[src/rtl/elevator_ctrl.sv]
// Elevator floor controller driving an external BCD up/down counter.
// Accepts one floor request at a time in IDLE, pulses the counter enable
// every STEP_CYCLES cycles toward the target, then holds the door open for
// DWELL_CYCLES cycles before accepting the next request.
module elevator_ctrl #(
  parameter int STEP_CYCLES  = 3,
  parameter int DWELL_CYCLES = 4
) (
  input  logic       clk,
  input  logic       reset,
  input  logic       req_valid,
  input  logic [3:0] req_floor,
  output logic       req_ready,
  input  logic       home,
  input  logic [3:0] count,
  output logic       en,
  output logic       up_down,
  output logic       load,
  output logic [3:0] data,
  output logic       moving,
  output logic       door_open,
  output logic       arrived,
  output logic       req_err
);

  typedef enum logic [1:0] {
    IDLE  = 2'd0,
    MOVE  = 2'd1,
    DWELL = 2'd2
  } state_t;

  localparam logic [3:0] STEP_LAST  = 4'(STEP_CYCLES - 1);
  localparam logic [3:0] DWELL_LAST = 4'(DWELL_CYCLES - 1);
  localparam logic [3:0] MAX_FLOOR  = 4'd9;

  state_t     state, state_d;
  logic [3:0] step_q, step_d;
  logic [3:0] dwell_q, dwell_d;
  logic [3:0] target_q, target_d;
  logic       up_q, up_d;
  logic       arrived_q, arrived_d;
  logic       req_err_q, req_err_d;

  // Register all controller state; reset aborts any move or dwell in progress.
  // NOTE: sequential state uses non-blocking assignments so every flop samples
  // pre-edge values regardless of statement order.
  always_ff @(posedge clk or negedge reset) begin
    if (!reset) begin
      state     <= IDLE;
      step_q    <= '0;
      dwell_q   <= '0;
      target_q  <= '0;
      up_q      <= 1'b1;
      arrived_q <= 1'b0;
      req_err_q <= 1'b0;
    end else begin
      state     <= state_d;
      step_q    <= step_d;
      dwell_q   <= dwell_d;
      target_q  <= target_d;
      up_q      <= up_d;
      arrived_q <= arrived_d;
      req_err_q <= req_err_d;
    end
  end

  // Next-state, timer and strobe logic for the IDLE/MOVE/DWELL sequence.
  // NOTE: every variable gets a default first so no path can infer a latch.
  always_comb begin
    state_d   = state;
    step_d    = step_q;
    dwell_d   = dwell_q;
    target_d  = target_q;
    up_d      = up_q;
    arrived_d = 1'b0;
    req_err_d = 1'b0;
    en        = 1'b0;
    load      = 1'b0;

    case (state)
      IDLE: begin
        if (req_valid) begin
          // A request always beats home; an out-of-range floor is only flagged.
          if (req_floor > MAX_FLOOR) begin
            req_err_d = 1'b1;
          end else if (req_floor == count) begin
            state_d   = DWELL;
            dwell_d   = '0;
            arrived_d = 1'b1;
          end else begin
            target_d = req_floor;
            up_d     = (req_floor > count);
            step_d   = '0;
            state_d  = MOVE;
          end
        end else if (home) begin
          load = 1'b1;
        end
      end

      MOVE: begin
        // Arrival takes priority so the counter is never stepped past the
        // target, even when STEP_CYCLES is 1 and the timer is always due.
        if (count == target_q) begin
          state_d   = DWELL;
          dwell_d   = '0;
          arrived_d = 1'b1;
        end else if (step_q == STEP_LAST) begin
          en     = 1'b1;
          step_d = '0;
        end else begin
          step_d = step_q + 4'd1;
        end
      end

      DWELL: begin
        if (dwell_q == DWELL_LAST) begin
          state_d = IDLE;
        end else begin
          dwell_d = dwell_q + 4'd1;
        end
      end

      default: state_d = IDLE;
    endcase
  end

  assign req_ready = (state == IDLE);
  assign moving    = (state == MOVE);
  assign door_open = (state == DWELL);
  assign up_down   = up_q;
  assign arrived   = arrived_q;
  assign req_err   = req_err_q;
  assign data      = '0;

endmodule

[config.mk]
export PLATFORM = asap7
export DESIGN_NAME = elevator_ctrl
export DESIGN_NICKNAME = d
export VERILOG_FILES = /design/src/rtl/elevator_ctrl.sv
export SDC_FILE = /design/constraint.sdc
export NUM_CORES = 1
export LEC_CHECK = 0
export CORE_MARGIN = 2.5
export CORE_UTILIZATION = 60
export CORNER = TC
export CTS_CLUSTER_DIAMETER = 50
export DETAILED_ROUTE_END_ITERATION = 7
export DONT_BUFFER_PORTS = 1
export PLACE_DENSITY_LB_ADDON = 0.2
export SLEW_MARGIN = 20
export SYNTH_ARGS = -nofsm -noshare
export SYNTH_HDL_FRONTEND = slang
export SYNTH_SLANG_ARGS = --single-unit
[constraint.sdc]
# times in ps, capacitances in fF
create_clock -name clk -period 280 [get_ports clk]
set_clock_uncertainty 20 [all_clocks]
set_input_delay 56 -clock clk [delete_from_list [all_inputs] [get_ports clk]]
set_output_delay 56 -clock clk [all_outputs]
set_load 2 [all_outputs]
### Word level (Yosys, flattened, before mapping)

Index checks and enable logic that the tools add are counted.

| storage, ports and cells | value |
|---|---|
| register bits | 17 |
| bits of input ports | 12 |
| output and inout bits | 12 |
| logic and storage cells | 66 |

| operators by class | value |
|---|---|
| $add $sub $neg | 2 |
| order comparisons | 2 |
| eq/ne operators | 14 |
| multiplexer cells | 32 |
| bitwise logic cells | 2 |
| reduce and logical (&&, ||, !) cells | 7 |

Operators with widths:

| cell | number |
|---|---|
| 4-bit 2-to-1 mux | 10 |
| 1-bit 2-to-1 mux | 13 |
| 4-bit one-hot mux with 3 select lines | 1 |
| 2-bit 2-to-1 mux | 5 |
| 2-bit inequality test, second input constant | 5 |
| 4-bit by 1-bit adder with 4-bit output, second input constant | 2 |
| 4-bit by 2-bit == test with 1-bit output, second input constant | 2 |
| 4-bit == test | 2 |
| 4-bit one-hot mux with 2 select lines | 1 |
| 4-bit AND reduction | 2 |
| 2-bit by 1-bit inequality test with 1-bit output, second input constant | 3 |
| 2-bit one-hot mux with 3 select lines | 1 |
| 6-bit AND reduction | 1 |
| 5-bit AND reduction | 1 |
| 4-bit > comparator | 1 |
| 4-bit > comparator, second input constant | 1 |
| 3-bit nonzero test | 1 |
| 2-bit by 1-bit == test with 1-bit output, second input constant | 1 |
| 2-bit == test, second input constant | 1 |
| 2-bit logical NOT | 1 |
| 1-bit NOT | 2 |
| 1-bit one-hot mux with 2 select lines | 1 |
| 2-bit nonzero test | 1 |

### Logic depth before layout (Yosys ltp)

Gate-level depths: netlist of run 1.

| depth | value |
|---|---|
| depth after elaboration | 5 |
| mapped depth | 7 |
| depth with buffers taken out | 6 |

### Worst setup path after synthesis of run 1

Ideal clock, no wire load.

| path | value |
|---|---|
| kind | reg2reg |
| from | register target_q[2] |
| to | register step_q[0] |
| setup time | 27.9 ps |
| data arrival time | 213.1 ps |
| required time | 232.1 ps |
| setup slack | 19.0 ps |
| cell stages (with the launch flop) | 6 |
| buffers on the path | 0 |
| period minus slack after synthesis | 261.0 ps |
| cells stage by stage | DFFASRHQNx1 > XNOR2x1 > OR4x2 > AO21x2 > AND2x4 > OAI21x1 |

| between the ends | value |
|---|---|
| cells in the longest elaborated chain, start to end | 3 |

Ends and longest elaborated chain:

| element | RTL line | source |
|---|---|---|
| start: declaration | 39 | `logic [3:0] target_q, target_d;` |
| start signal: assignment | 60 | `target_q <= target_d;` |
| 4-bit == test | 104 | `if (count == target_q) begin` |
| 2-bit inequality test (no line) | n/a |  |
| 5-bit AND reduction (no line) | n/a |  |
| end signal: assignment | 58 | `step_q <= step_d;` |
| end: declaration | 37 | `logic [3:0] step_q, step_d;` |

No other way between the ends.
A chain may end at the register's enable or synchronous reset.

### Final worst setup path of run 1

| path | value |
|---|---|
| from | register target_q[1] |
| to | output en |

| between the ends | value |
|---|---|
| cells in the longest elaborated chain, start to end | 3 |

Ends and longest elaborated chain:

| element | RTL line | source |
|---|---|---|
| 4-bit == test | 104 |  |
| 1-bit 2-to-1 mux | 104 |  |
| 1-bit 2-to-1 mux | 80 | `case (state)` |
| end: declaration | 16 | `output logic en,` |

No other way between the ends.

==> results.json, run 1 <==
{
  "finalWeightedCongestion": 0.472,
  "floorplan_core_area_sq_um": 24.9,
  "final_antenna_net_count": 0,
  "track_usage_pct": 4.25,
  "io_pins": 24,
  "layout_cell_share_with_drive_strength_beyond_1_pct": 30.2,
  "finalHoldViolCount": 0,
  "antenna_cells_inserted": 0,
  "setup.worst_path.end_class": "primary output",
  "die-height_um": 10.2,
  "finalCoreUtilization_pct": 79.9,
  "clock_power_share_pct": 12.3,
  "timing.max_cap.violations": 0,
  "power-per-cell-area_mw_per_mm2": 20000,
  "final.min_clock_period_ps": 297,
  "drt-vias-per-instance": 6.12,
  "pwr-share-comb_pct": 57.3,
  "syn-mean-instance-area_sq_um": 0.132,
  "cts_sinks": 17,
  "initial_core_util_pct": 65.5,
  "critPathLaunchType": "flop",
  "grt_pass1_wl_um": 547,
  "root_driver": "BUFx2",
  "grt_remaining_overflow": 0,
  "final-max-slew-violation-count": 0,
  "drt-total-wl_um": 354,
  "die_outline_area_sq_um": 104,
  "crit_arrival_ps": 221,
  "critical_path.max_fanout": 2,
  "hold_class": "primary input to flop",
  "worstSkewPairLatency_ps": 45,
  "switching_power_of_the_nets_mw": 0.163,
  "period_share_pct": 106,
  "routedWlPerCell_um": 1.79,
  "synth_seq_cells": 17,
  "final.setup.worst_slack_ps": -17.3,
  "pin_count_of_the_biggest_net_entering_global_routing": 18,
  "cts_buffer_count": 3,
  "grt_pass1_vias": 1083,
  "num_rows": 18,
  "synth_area_sq_um": 16.3,
  "drtPass1Iterations": 3,
  "place_hpwl_um": 258,
  "numnets_final": 175,
  "tritoncts": "built",
  "timing.final.setup_violations": 4,
  "timing_worst_slew_pin_value_ps": 79.4,
  "power.sequential.fraction_pct": 30.3,
  "numPortBuffers": 0,
  "swShare_pct": 41.1,
  "cts_buffer_depth": 2,
  "ys_types": 31,
  "r2r_setup_slack_ps": -7,
  "design_power_total_mw": 0.398,
  "unrepaired_setup_endpoints_after_global_routing": "true",
  "relSlewSlack_pct": 75.2,
  "synthFlopType": "DFFASRHQNx1",
  "clk_transition_reported_paths_ps": 31,
  "final_cell_mix": "INVx1, DFFASRHQNx1, TIEHIx1",
  "syn2layout_area_growth_pct": 22.1,
  "layout_commonest_cell": "INVx1",
  "yosysSeqAreaShare_pct": 39.5,
  "vdd_drop_max_v": 0.00883,
  "dr.first_iter.drc_count": 47,
  "leakage_nw": 13.5,
  "h-tree-depth": 1,
  "syn-instance-count": 124,
  "drc": 0,
  "violations": "setup timing",
  "die_w_um": 10.2,
  "crit_required_ps": 204,
  "run_status": "complete, but fails checks",
  "final.hold.worst_slack_ps": 7.72,
  "via_count": 1212,
  "critPathKind": "flop to primary output",
  "count_of_yosys_warnings_during_synthesis": 1,
  "p_int_mw": 0.234,
  "async_set_or_reset_register_ratio_after_synthesis_pct": 100,
  "max_freq_ghz": 3.36
}
worst paths after layout:
path	from	to	cells after the start
worst min register to register	dwell_q[2]	dwell_q[2]	1
max in group asynchronous	reset	up_down	2
worst max register to register	target_q[1]	step_q[0]	6
min in group asynchronous	reset	dwell_q[3]	2
worst max-delay path	target_q[1]	en	3
worst min-delay path	req_floor[0]	target_q[0]	2
sequential cells by signal (all words and copies together), names as in the netlist:
| name | cells |
|---|---|
| arrived | 1 |
| dwell_q | 4 |
| req_err | 1 |
| state | 2 |
| step_q | 4 |
| target_q | 4 |
| up_down | 1 |
synth_stat cells, types with 3 or more instances:
master / n / area [sq um]
NAND2x1: 8 / 0.700
XOR2x2: 4 / 0.642
OAI21x1: 7 / 0.816
DFFASRHQNx1: 17 / 6.44
AO21x1: 9 / 0.787
OR3x1: 9 / 0.787
AND3x1: 6 / 0.525
INVx1: 20 / 0.875
BUFx2: 4 / 0.292
NOR2x1: 7 / 0.612
OA21x2: 3 / 0.306
XNOR2x1: 4 / 0.700
layer usage:
layer / vias to the layer above / track usage (%) / wire length, um
M1: 448 / - / -
M2: 632 / 7.98 / 103
M3: 118 / 8.31 / 167
M4: 14 / 2.38 / 57
M5: 0 / 2.16 / 26
M6: 0 / 0 / 0
M7: - / 0 / 0
power groups by stage:
stage / combinational [mW] / sequential, mW / clock (mW)
final: 0.228 / 0.121 / 0.0490
after detailed placement: 0.187 / 0.126 / 0
after floorplan: 0.169 / 0.127 / 0
after CTS: 0.220 / 0.120 / 0.0496
after global routing: 0.238 / 0.122 / 0.0517
after global placement: 0.183 / 0.125 / 0
cell type report:
class	instances	area, sq um
Multi-Input combinational cell	78	8.44
Sequential cell	17	6.44
Fill cell	135	5.00
Timing Repair Buffer	20	1.63
Tap cell	36	1.05
Inverter	22	1.02
Tie cell	21	0.919
Clock buffer	4	0.423
metrics by stage:
step	area (sq um)	worst slack (ps)	TNS (ps)	instances
final	19.9	-17.3	-29.8	198
after floorplan	17.2	19.0	0	143
after global placement	18.0	16.3	0	177
after global routing	19.9	-21.7	-48.5	198
after CTS	19.8	-13.2	-13.2	197
after detailed placement	18.0	11.5	0	177
worst max-delay path, stage by stage, from the launching register on:
cell	delay, ps
DFFASRHQNx1	74
XNOR2x1	28
OR4x2	49
AND3x2	24
repair_timing:
action / 4_1_cts / 5_1_grt
setup endpoints to repair: 2 / 9
gates resized for setup: 2 / 2
cloned: 0 / 0
setup buffers: 8 / 1
hold buffers: 8 / 0
hold endpoints to repair: 22 / 0
pin swaps: 2 / 1
cells by family after synthesis:
logic type	Yosys count	synth area share (%)
compound gates	25	16.2
xor+xnor	8	8.21
fa+ha+maj	1	0.804
buf+inv	27	8.93
flops	17	39.5
other cells	2	0.536
simple gates	44	25.9
No activity file was read; power rests on OpenSTA's default activity.
==> run 2: changes to the inputs <==
--- a/config.mk
+++ b/config.mk
@@ -12,6 +12,7 @@
 export DETAILED_ROUTE_END_ITERATION = 7
 export DONT_BUFFER_PORTS = 1
 export PLACE_DENSITY_LB_ADDON = 0.2
+export RECOVER_POWER = 50
 export SLEW_MARGIN = 20
 export SYNTH_ARGS = -nofsm -noshare
 export SYNTH_HDL_FRONTEND = slang
==> constraint.sdc (replaced) <==
# times in ps, capacitances in fF
create_clock -name clk -period 280 [get_ports clk]
set_clock_uncertainty 20 [all_clocks]
set_input_delay 28 -clock clk [delete_from_list [all_inputs] [get_ports clk]]
set_output_delay 28 -clock clk [all_outputs]
set_load 2 [all_outputs]
==> run 2 against run 1 <==
  * The run still ends with setup timing unresolved
  * Clock power rose by 2%
  * Sequential cell count did not move
  * Total power rose by 0.12%
  * First-iteration DRC count rose by 13%
  * Non-clock buffer count rose by 10
  * Critical endpoint unchanged
  * Largest power group unchanged
==> results.json, run 2 (synthesis results as in run 1) <==
{
  "critical_path.max_fanout": 4,
  "unrepaired_setup_endpoints_after_global_routing": "true",
  "io_pins": 24,
  "numPortBuffers": 0,
  "dr_wl_m4_um": 64,
  "grt_pass1_vias": 1151,
  "num_rows": 18,
  "setup.worst_path.end_class": "primary output",
  "leakage_nw": 14.1,
  "critical_path_cell_list": "XNOR2x1, OR4x2, AND3x4",
  "detailedPlace.worstSlack_ps": 11.5,
  "critPathKind": "flop to primary output",
  "grt_remaining_overflow": 0,
  "cell_with_the_biggest_individual_delay_on_the_critical_path": "DFFASRHQNx1",
  "biggestRegsByFlops": "dwell_q (4), step_q (4), target_q (4)",
  "layout_commonest_cell": "BUFx2",
  "power-per-cell-area_mw_per_mm2": 19300,
  "final_cell_mix": "BUFx2, INVx1, DFFASRHQNx1, TIEHIx1",
  "root_driver": "BUFx2",
  "tritoncts": "built",
  "drt-total-wl_um": 375,
  "ff_latch_area_sq_um": 6.44,
  "cts_buffer_count": 3,
  "critPathMaxStageDelay_ps": 74,
  "run_status": "complete, but fails checks",
  "filler_cell_count": 110,
  "crit_required_ps": 232,
  "pin_count_of_the_biggest_net_entering_global_routing": 18,
  "numnets_final": 185,
  "finalHoldViolCount": 0,
  "relSlewSlack_pct": 76.0,
  "layout_cell_share_with_drive_strength_beyond_1_pct": 33.1,
  "route.m3.wl_um": 177,
  "footprint_of_the_multi_input_gates_sq_um": 8.47,
  "worstSkewPairLatency_ps": 46,
  "cts_sinks": 17,
  "track_usage_pct": 4.32,
  "antenna_cells_inserted": 0,
  "h-tree-depth": 1,
  "timing.max_cap.violations": 0,
  "floorplan_core_area_sq_um": 24.9,
  "place_hpwl_um": 258,
  "dr.first_iter.drc_count": 53,
  "timing.final.setup_violations": 1,
  "die-height_um": 10.2,
  "critPathLaunchType": "flop",
  "timing_worst_slew_pin_value_ps": 76.9,
  "wl_m2_um": 112,
  "vdd_drop_max_v": 0.00973,
  "place_area_sq_um": 18.0,
  "final_antenna_net_count": 0,
  "violations": "setup timing",
  "syn2layout_area_growth_pct": 26.2,
  "cts_buffer_depth": 2,
  "drt-vias-per-instance": 6.23,
  "finalCoreUtilization_pct": 82.7,
  "finalWeightedCongestion": 0.472,
  "initial_core_util_pct": 65.5,
  "die_outline_area_sq_um": 104,
  "drtPass1Iterations": 3,
  "postLayoutCellArea_sq_um": 20.6,
  "via_count": 1295,
  "final.min_clock_period_ps": 281,
  "clk_transition_reported_paths_ps": 33,
  "period_share_pct": 100,
  "setup_tns_ps": -0.780,
  "die_w_um": 10.2,
  "drc": 0,
  "routedWlPerCell_um": 1.80,
  "max_freq_ghz": 3.56,
  "final.setup.worst_slack_ps": -0.780,
  "hold_class": "primary input to flop",
  "crit_arrival_ps": 233,
  "grt_pass1_wl_um": 566,
  "final-max-slew-violation-count": 0
}
run 2: cell types whose count changed in the layout (fill, tap and decap cells not counted), sizes merged:
cell / before / now
BUF: 24 / 34
run 2: repair_timing:
item / CTS / global route
hold endpoints to repair: 25 / 0
setup endpoints to repair: 1 / 1
gates resized for setup: 0 / 3
setup buffers: 3 / 1
pin swaps: 0 / 1
hold buffers: 23 / 0
run 2: worst paths after layout:
kind / from / endpoint / slack (ps) / cells after the start
setup / recovery: target_q[1] / en / -0.8 / 3
hold / removal: req_floor[3] / target_q[3] / 2 / 3
setup reg to reg: state[1] / up_down / 7 / 7
hold reg to reg: dwell_q[2] / dwell_q[2] / 39 / 1
max in group asynchronous: reset / up_down / 182 / 4
min in group asynchronous: reset / dwell_q[3] / 13 / 4
run 2: per-layer routing:
| layer | up-vias | global-route usage, % | share of wire (%) |
|---|---|---|---|
| M5 | 0 | 1.80 | 5.3 |
| M1 | 469 | - | - |
| M6 | 0 | 0 | 0 |
| M3 | 124 | 8.34 | 47 |
| M4 | 20 | 2.45 | 17 |
| M2 | 682 | 8.58 | 30 |
| M7 | - | 0 | 0 |
run 2: area by class of cell:
cell class	instances	share of cell area, %
tie	21	4.46
inverter	22	4.95
multi-input combinational	78	41.1
timing repair buffer	30	11.1
sequential	17	31.3
clock buffer	4	2.05
tap	36	5.09
run 2: report_power, final:
part / total, mW / internal [mW] / switching, mW
Combinational: 0.225 / 0.110 / 0.116
Sequential: 0.123 / 0.0975 / 0.0259
Clock: 0.0498 / 0.0260 / 0.0238
run 2: critical path: cells and delay by family, from the launching register on:
kind	cells	cell delay, ps
xor+xnor	1	27
flops	1	74
simple gates	2	85
run 2: stage by stage:
| step | total power [mW] | cells | hold slack (ps) |
|---|---|---|---|
| detailed placement | 0.313 | 177 | -15.4 |
| global placement | 0.308 | 177 | -16.1 |
| finish | 0.398 | 208 | 1.85 |
| global route | 0.412 | 208 | 0.606 |
| floorplan | 0.296 | 143 | -18.7 |
| CTS | 0.390 | 207 | 0.668 |
==> run 3: changes to the inputs <==
--- a/config.mk
+++ b/config.mk
@@ -5,6 +5,7 @@
 export SDC_FILE = /design/constraint.sdc
 export NUM_CORES = 1
 export LEC_CHECK = 0
+export CORE_ASPECT_RATIO = 0.7
 export CORE_MARGIN = 2.5
 export CORE_UTILIZATION = 60
 export CORNER = TC
==> run 3 against run 2 <==
  * The flow now finishes without violations
  * Die area rose by 0.81%
  * Worst hold slack got worse by 0.25 ps
  * Combinational power decreased by 2%
  * Clock-buffer cell count unchanged
  * Via count down 7.3%
  * Design area down 2.9%
  * Clock power is 27% lower
  * Cell count fell by 4.3%
  * Global-route usage is 0.16 points lower
  * Total power decreased by 4.5%
  * Register-to-register slack gained 8 ps
  * Largest cell class unchanged
  * Largest power group unchanged
  * Highest routed layer unchanged
==> results.json, run 3 (synthesis results as in run 1) <==
{
  "run_status": "complete, no violations",
  "drt-vias-per-instance": 6.03,
  "setup.worst_path.end_class": "primary output",
  "final.setup.worst_slack_ps": 5.69,
  "tritoncts": "built",
  "dr.first_iter.drc_count": 47,
  "vdd_drop_max_v": 0.00447,
  "final-max-slew-violation-count": 0,
  "h-tree-depth": 1,
  "drc": 0,
  "grt_pass1_wl_um": 576,
  "timing_worst_slew_pin_value_ps": 75.7,
  "drt-total-wl_um": 349,
  "crit_arrival_ps": 226,
  "timing.critical_path.to": "en",
  "final_cell_mix": "BUFx2, INVx1, DFFASRHQNx1, TIEHIx1",
  "detailedPlace.worstSlack_ps": 12.1,
  "clk_transition_reported_paths_ps": 30,
  "layout_commonest_cell": "BUFx2",
  "place_hpwl_um": 270,
  "max_freq_ghz": 3.65,
  "cts_buffer_depth": 2,
  "io_pins": 24,
  "floorplan_core_area_sq_um": 24.9,
  "place_area_sq_um": 17.9,
  "timing.rr.end": "step_q[0]",
  "via_count": 1200,
  "finalWeightedCongestion": 0.498,
  "postLayoutCellArea_sq_um": 20.0,
  "final.hold.worst_slack_ps": 1.60,
  "filler_cell_count": 128,
  "crit_required_ps": 232,
  "drtPass1Iterations": 3,
  "timing.max_cap.violations": 0,
  "critPathKind": "flop to primary output",
  "period_share_pct": 98.0,
  "critical_path.max_fanout": 4,
  "numPortBuffers": 0,
  "numnets_final": 182,
  "worstReg2RegStart": "target_q[0]",
  "critical_path_cell_list": "XNOR2x1, OR4x2, AND3x2",
  "cell_with_the_biggest_individual_delay_on_the_critical_path": "DFFASRHQNx1",
  "root_driver": "BUFx2",
  "r2r_setup_slack_ps": 15,
  "timing.final.setup_violations": 0,
  "ff_latch_area_sq_um": 6.44,
  "leakage_nw": 13.4,
  "final_antenna_net_count": 0,
  "die_outline_area_sq_um": 105,
  "syn2layout_area_growth_pct": 22.6,
  "routedWlPerCell_um": 1.75,
  "finalHoldViolCount": 0,
  "critPathMaxStageDelay_ps": 72,
  "num_rows": 15,
  "power-per-cell-area_mw_per_mm2": 19000,
  "pin_count_of_the_biggest_net_entering_global_routing": 18,
  "cts_sinks": 17,
  "footprint_of_the_multi_input_gates_sq_um": 8.41,
  "die-height_um": 9.37,
  "critPathLaunchType": "flop",
  "antenna_cells_inserted": 0,
  "hold_class": "primary input to flop",
  "track_usage_pct": 4.17,
  "biggestRegsByFlops": "dwell_q (4), step_q (4), target_q (4)",
  "grt_pass1_vias": 1191,
  "layout_cell_share_with_drive_strength_beyond_1_pct": 32.0,
  "die_w_um": 11.2,
  "finalCoreUtilization_pct": 80.3,
  "relSlewSlack_pct": 76.3,
  "worstSkewPairLatency_ps": 45,
  "crit_start": "target_q[0]",
  "initial_core_util_pct": 65.5,
  "final.min_clock_period_ps": 274,
  "unrepaired_setup_endpoints_after_global_routing": "true",
  "grt_remaining_overflow": 0,
  "rr_worst_depth": 5,
  "cts_buffer_count": 3,
  "setup_tns_ps": 0
}
run 3: cell count changes in the layout (fill, tap and decap cells not counted):
cell	before	now
AND3x1	4	5
AND3x4	1	0
BUFx10	1	0
BUFx2	26	25
BUFx3	7	6
NAND2x1	8	7
NAND2x2	1	2
run 3: layout make-up:
class,instances,area share (%)
tie cells,21,4.59
clock buffers,4,1.46
inverters,22,5.10
multi-input cells,78,42.0
well taps,30,4.37
repair buffers,27,10.3
flip-flops and latches,17,32.2
run 3: what timing repair did:
| action | CTS | global route |
|---|---|---|
| setup buffers | 1 | 2 |
| setup endpoints to repair | 1 | 1 |
| endpoints found under the hold margin | 25 | 0 |
| hold buffers | 21 | 0 |
| gates resized for setup | 0 | 2 |
run 3: where the power goes:
group	leakage, nW	switching, mW	internal [mW]
sequential	2.71	0.0249	0.0976
combinational	10.4	0.114	0.107
clock	0.273	0.0219	0.0146
run 3: worst min path at each step:
stage	startpoint	to	slack, ps	depth (start not counted)
final	count[1]	arrived	2	3
after global routing	req_floor[1]	target_q[1]	2	3
after CTS	req_floor[1]	target_q[1]	1	3
after detailed placement	reset	up_down	-16	0
after global placement	reset	up_down	-16	0
after floorplan	reset	up_down	-19	0
run 3: routing by layer:
metal  GRT usage, %  wire length, um  vias up
M2             8.62              106      614
M3             7.65              157      109
M4             3.09               68       14
M7                0                0        -
M1                -                -      463
M6                0                0        0
M5             1.10               17        0
run 3: metrics by stage:
stage / power [mW] / std cells
5_1_grt: 0.396 / 199
2_1_floorplan: 0.296 / 143
3_3_place_gp: 0.309 / 171
6_report: 0.380 / 199
4_1_cts: 0.372 / 197
3_5_place_dp: 0.313 / 171
run 3: critical path, delay by kind of cell (launching register included):
| kind | cells | cell delay, ps |
|---|---|---|
| AND/OR/NAND/NOR | 2 | 81 |
| XOR/XNOR | 1 | 28 |
| flip-flops | 1 | 72 |
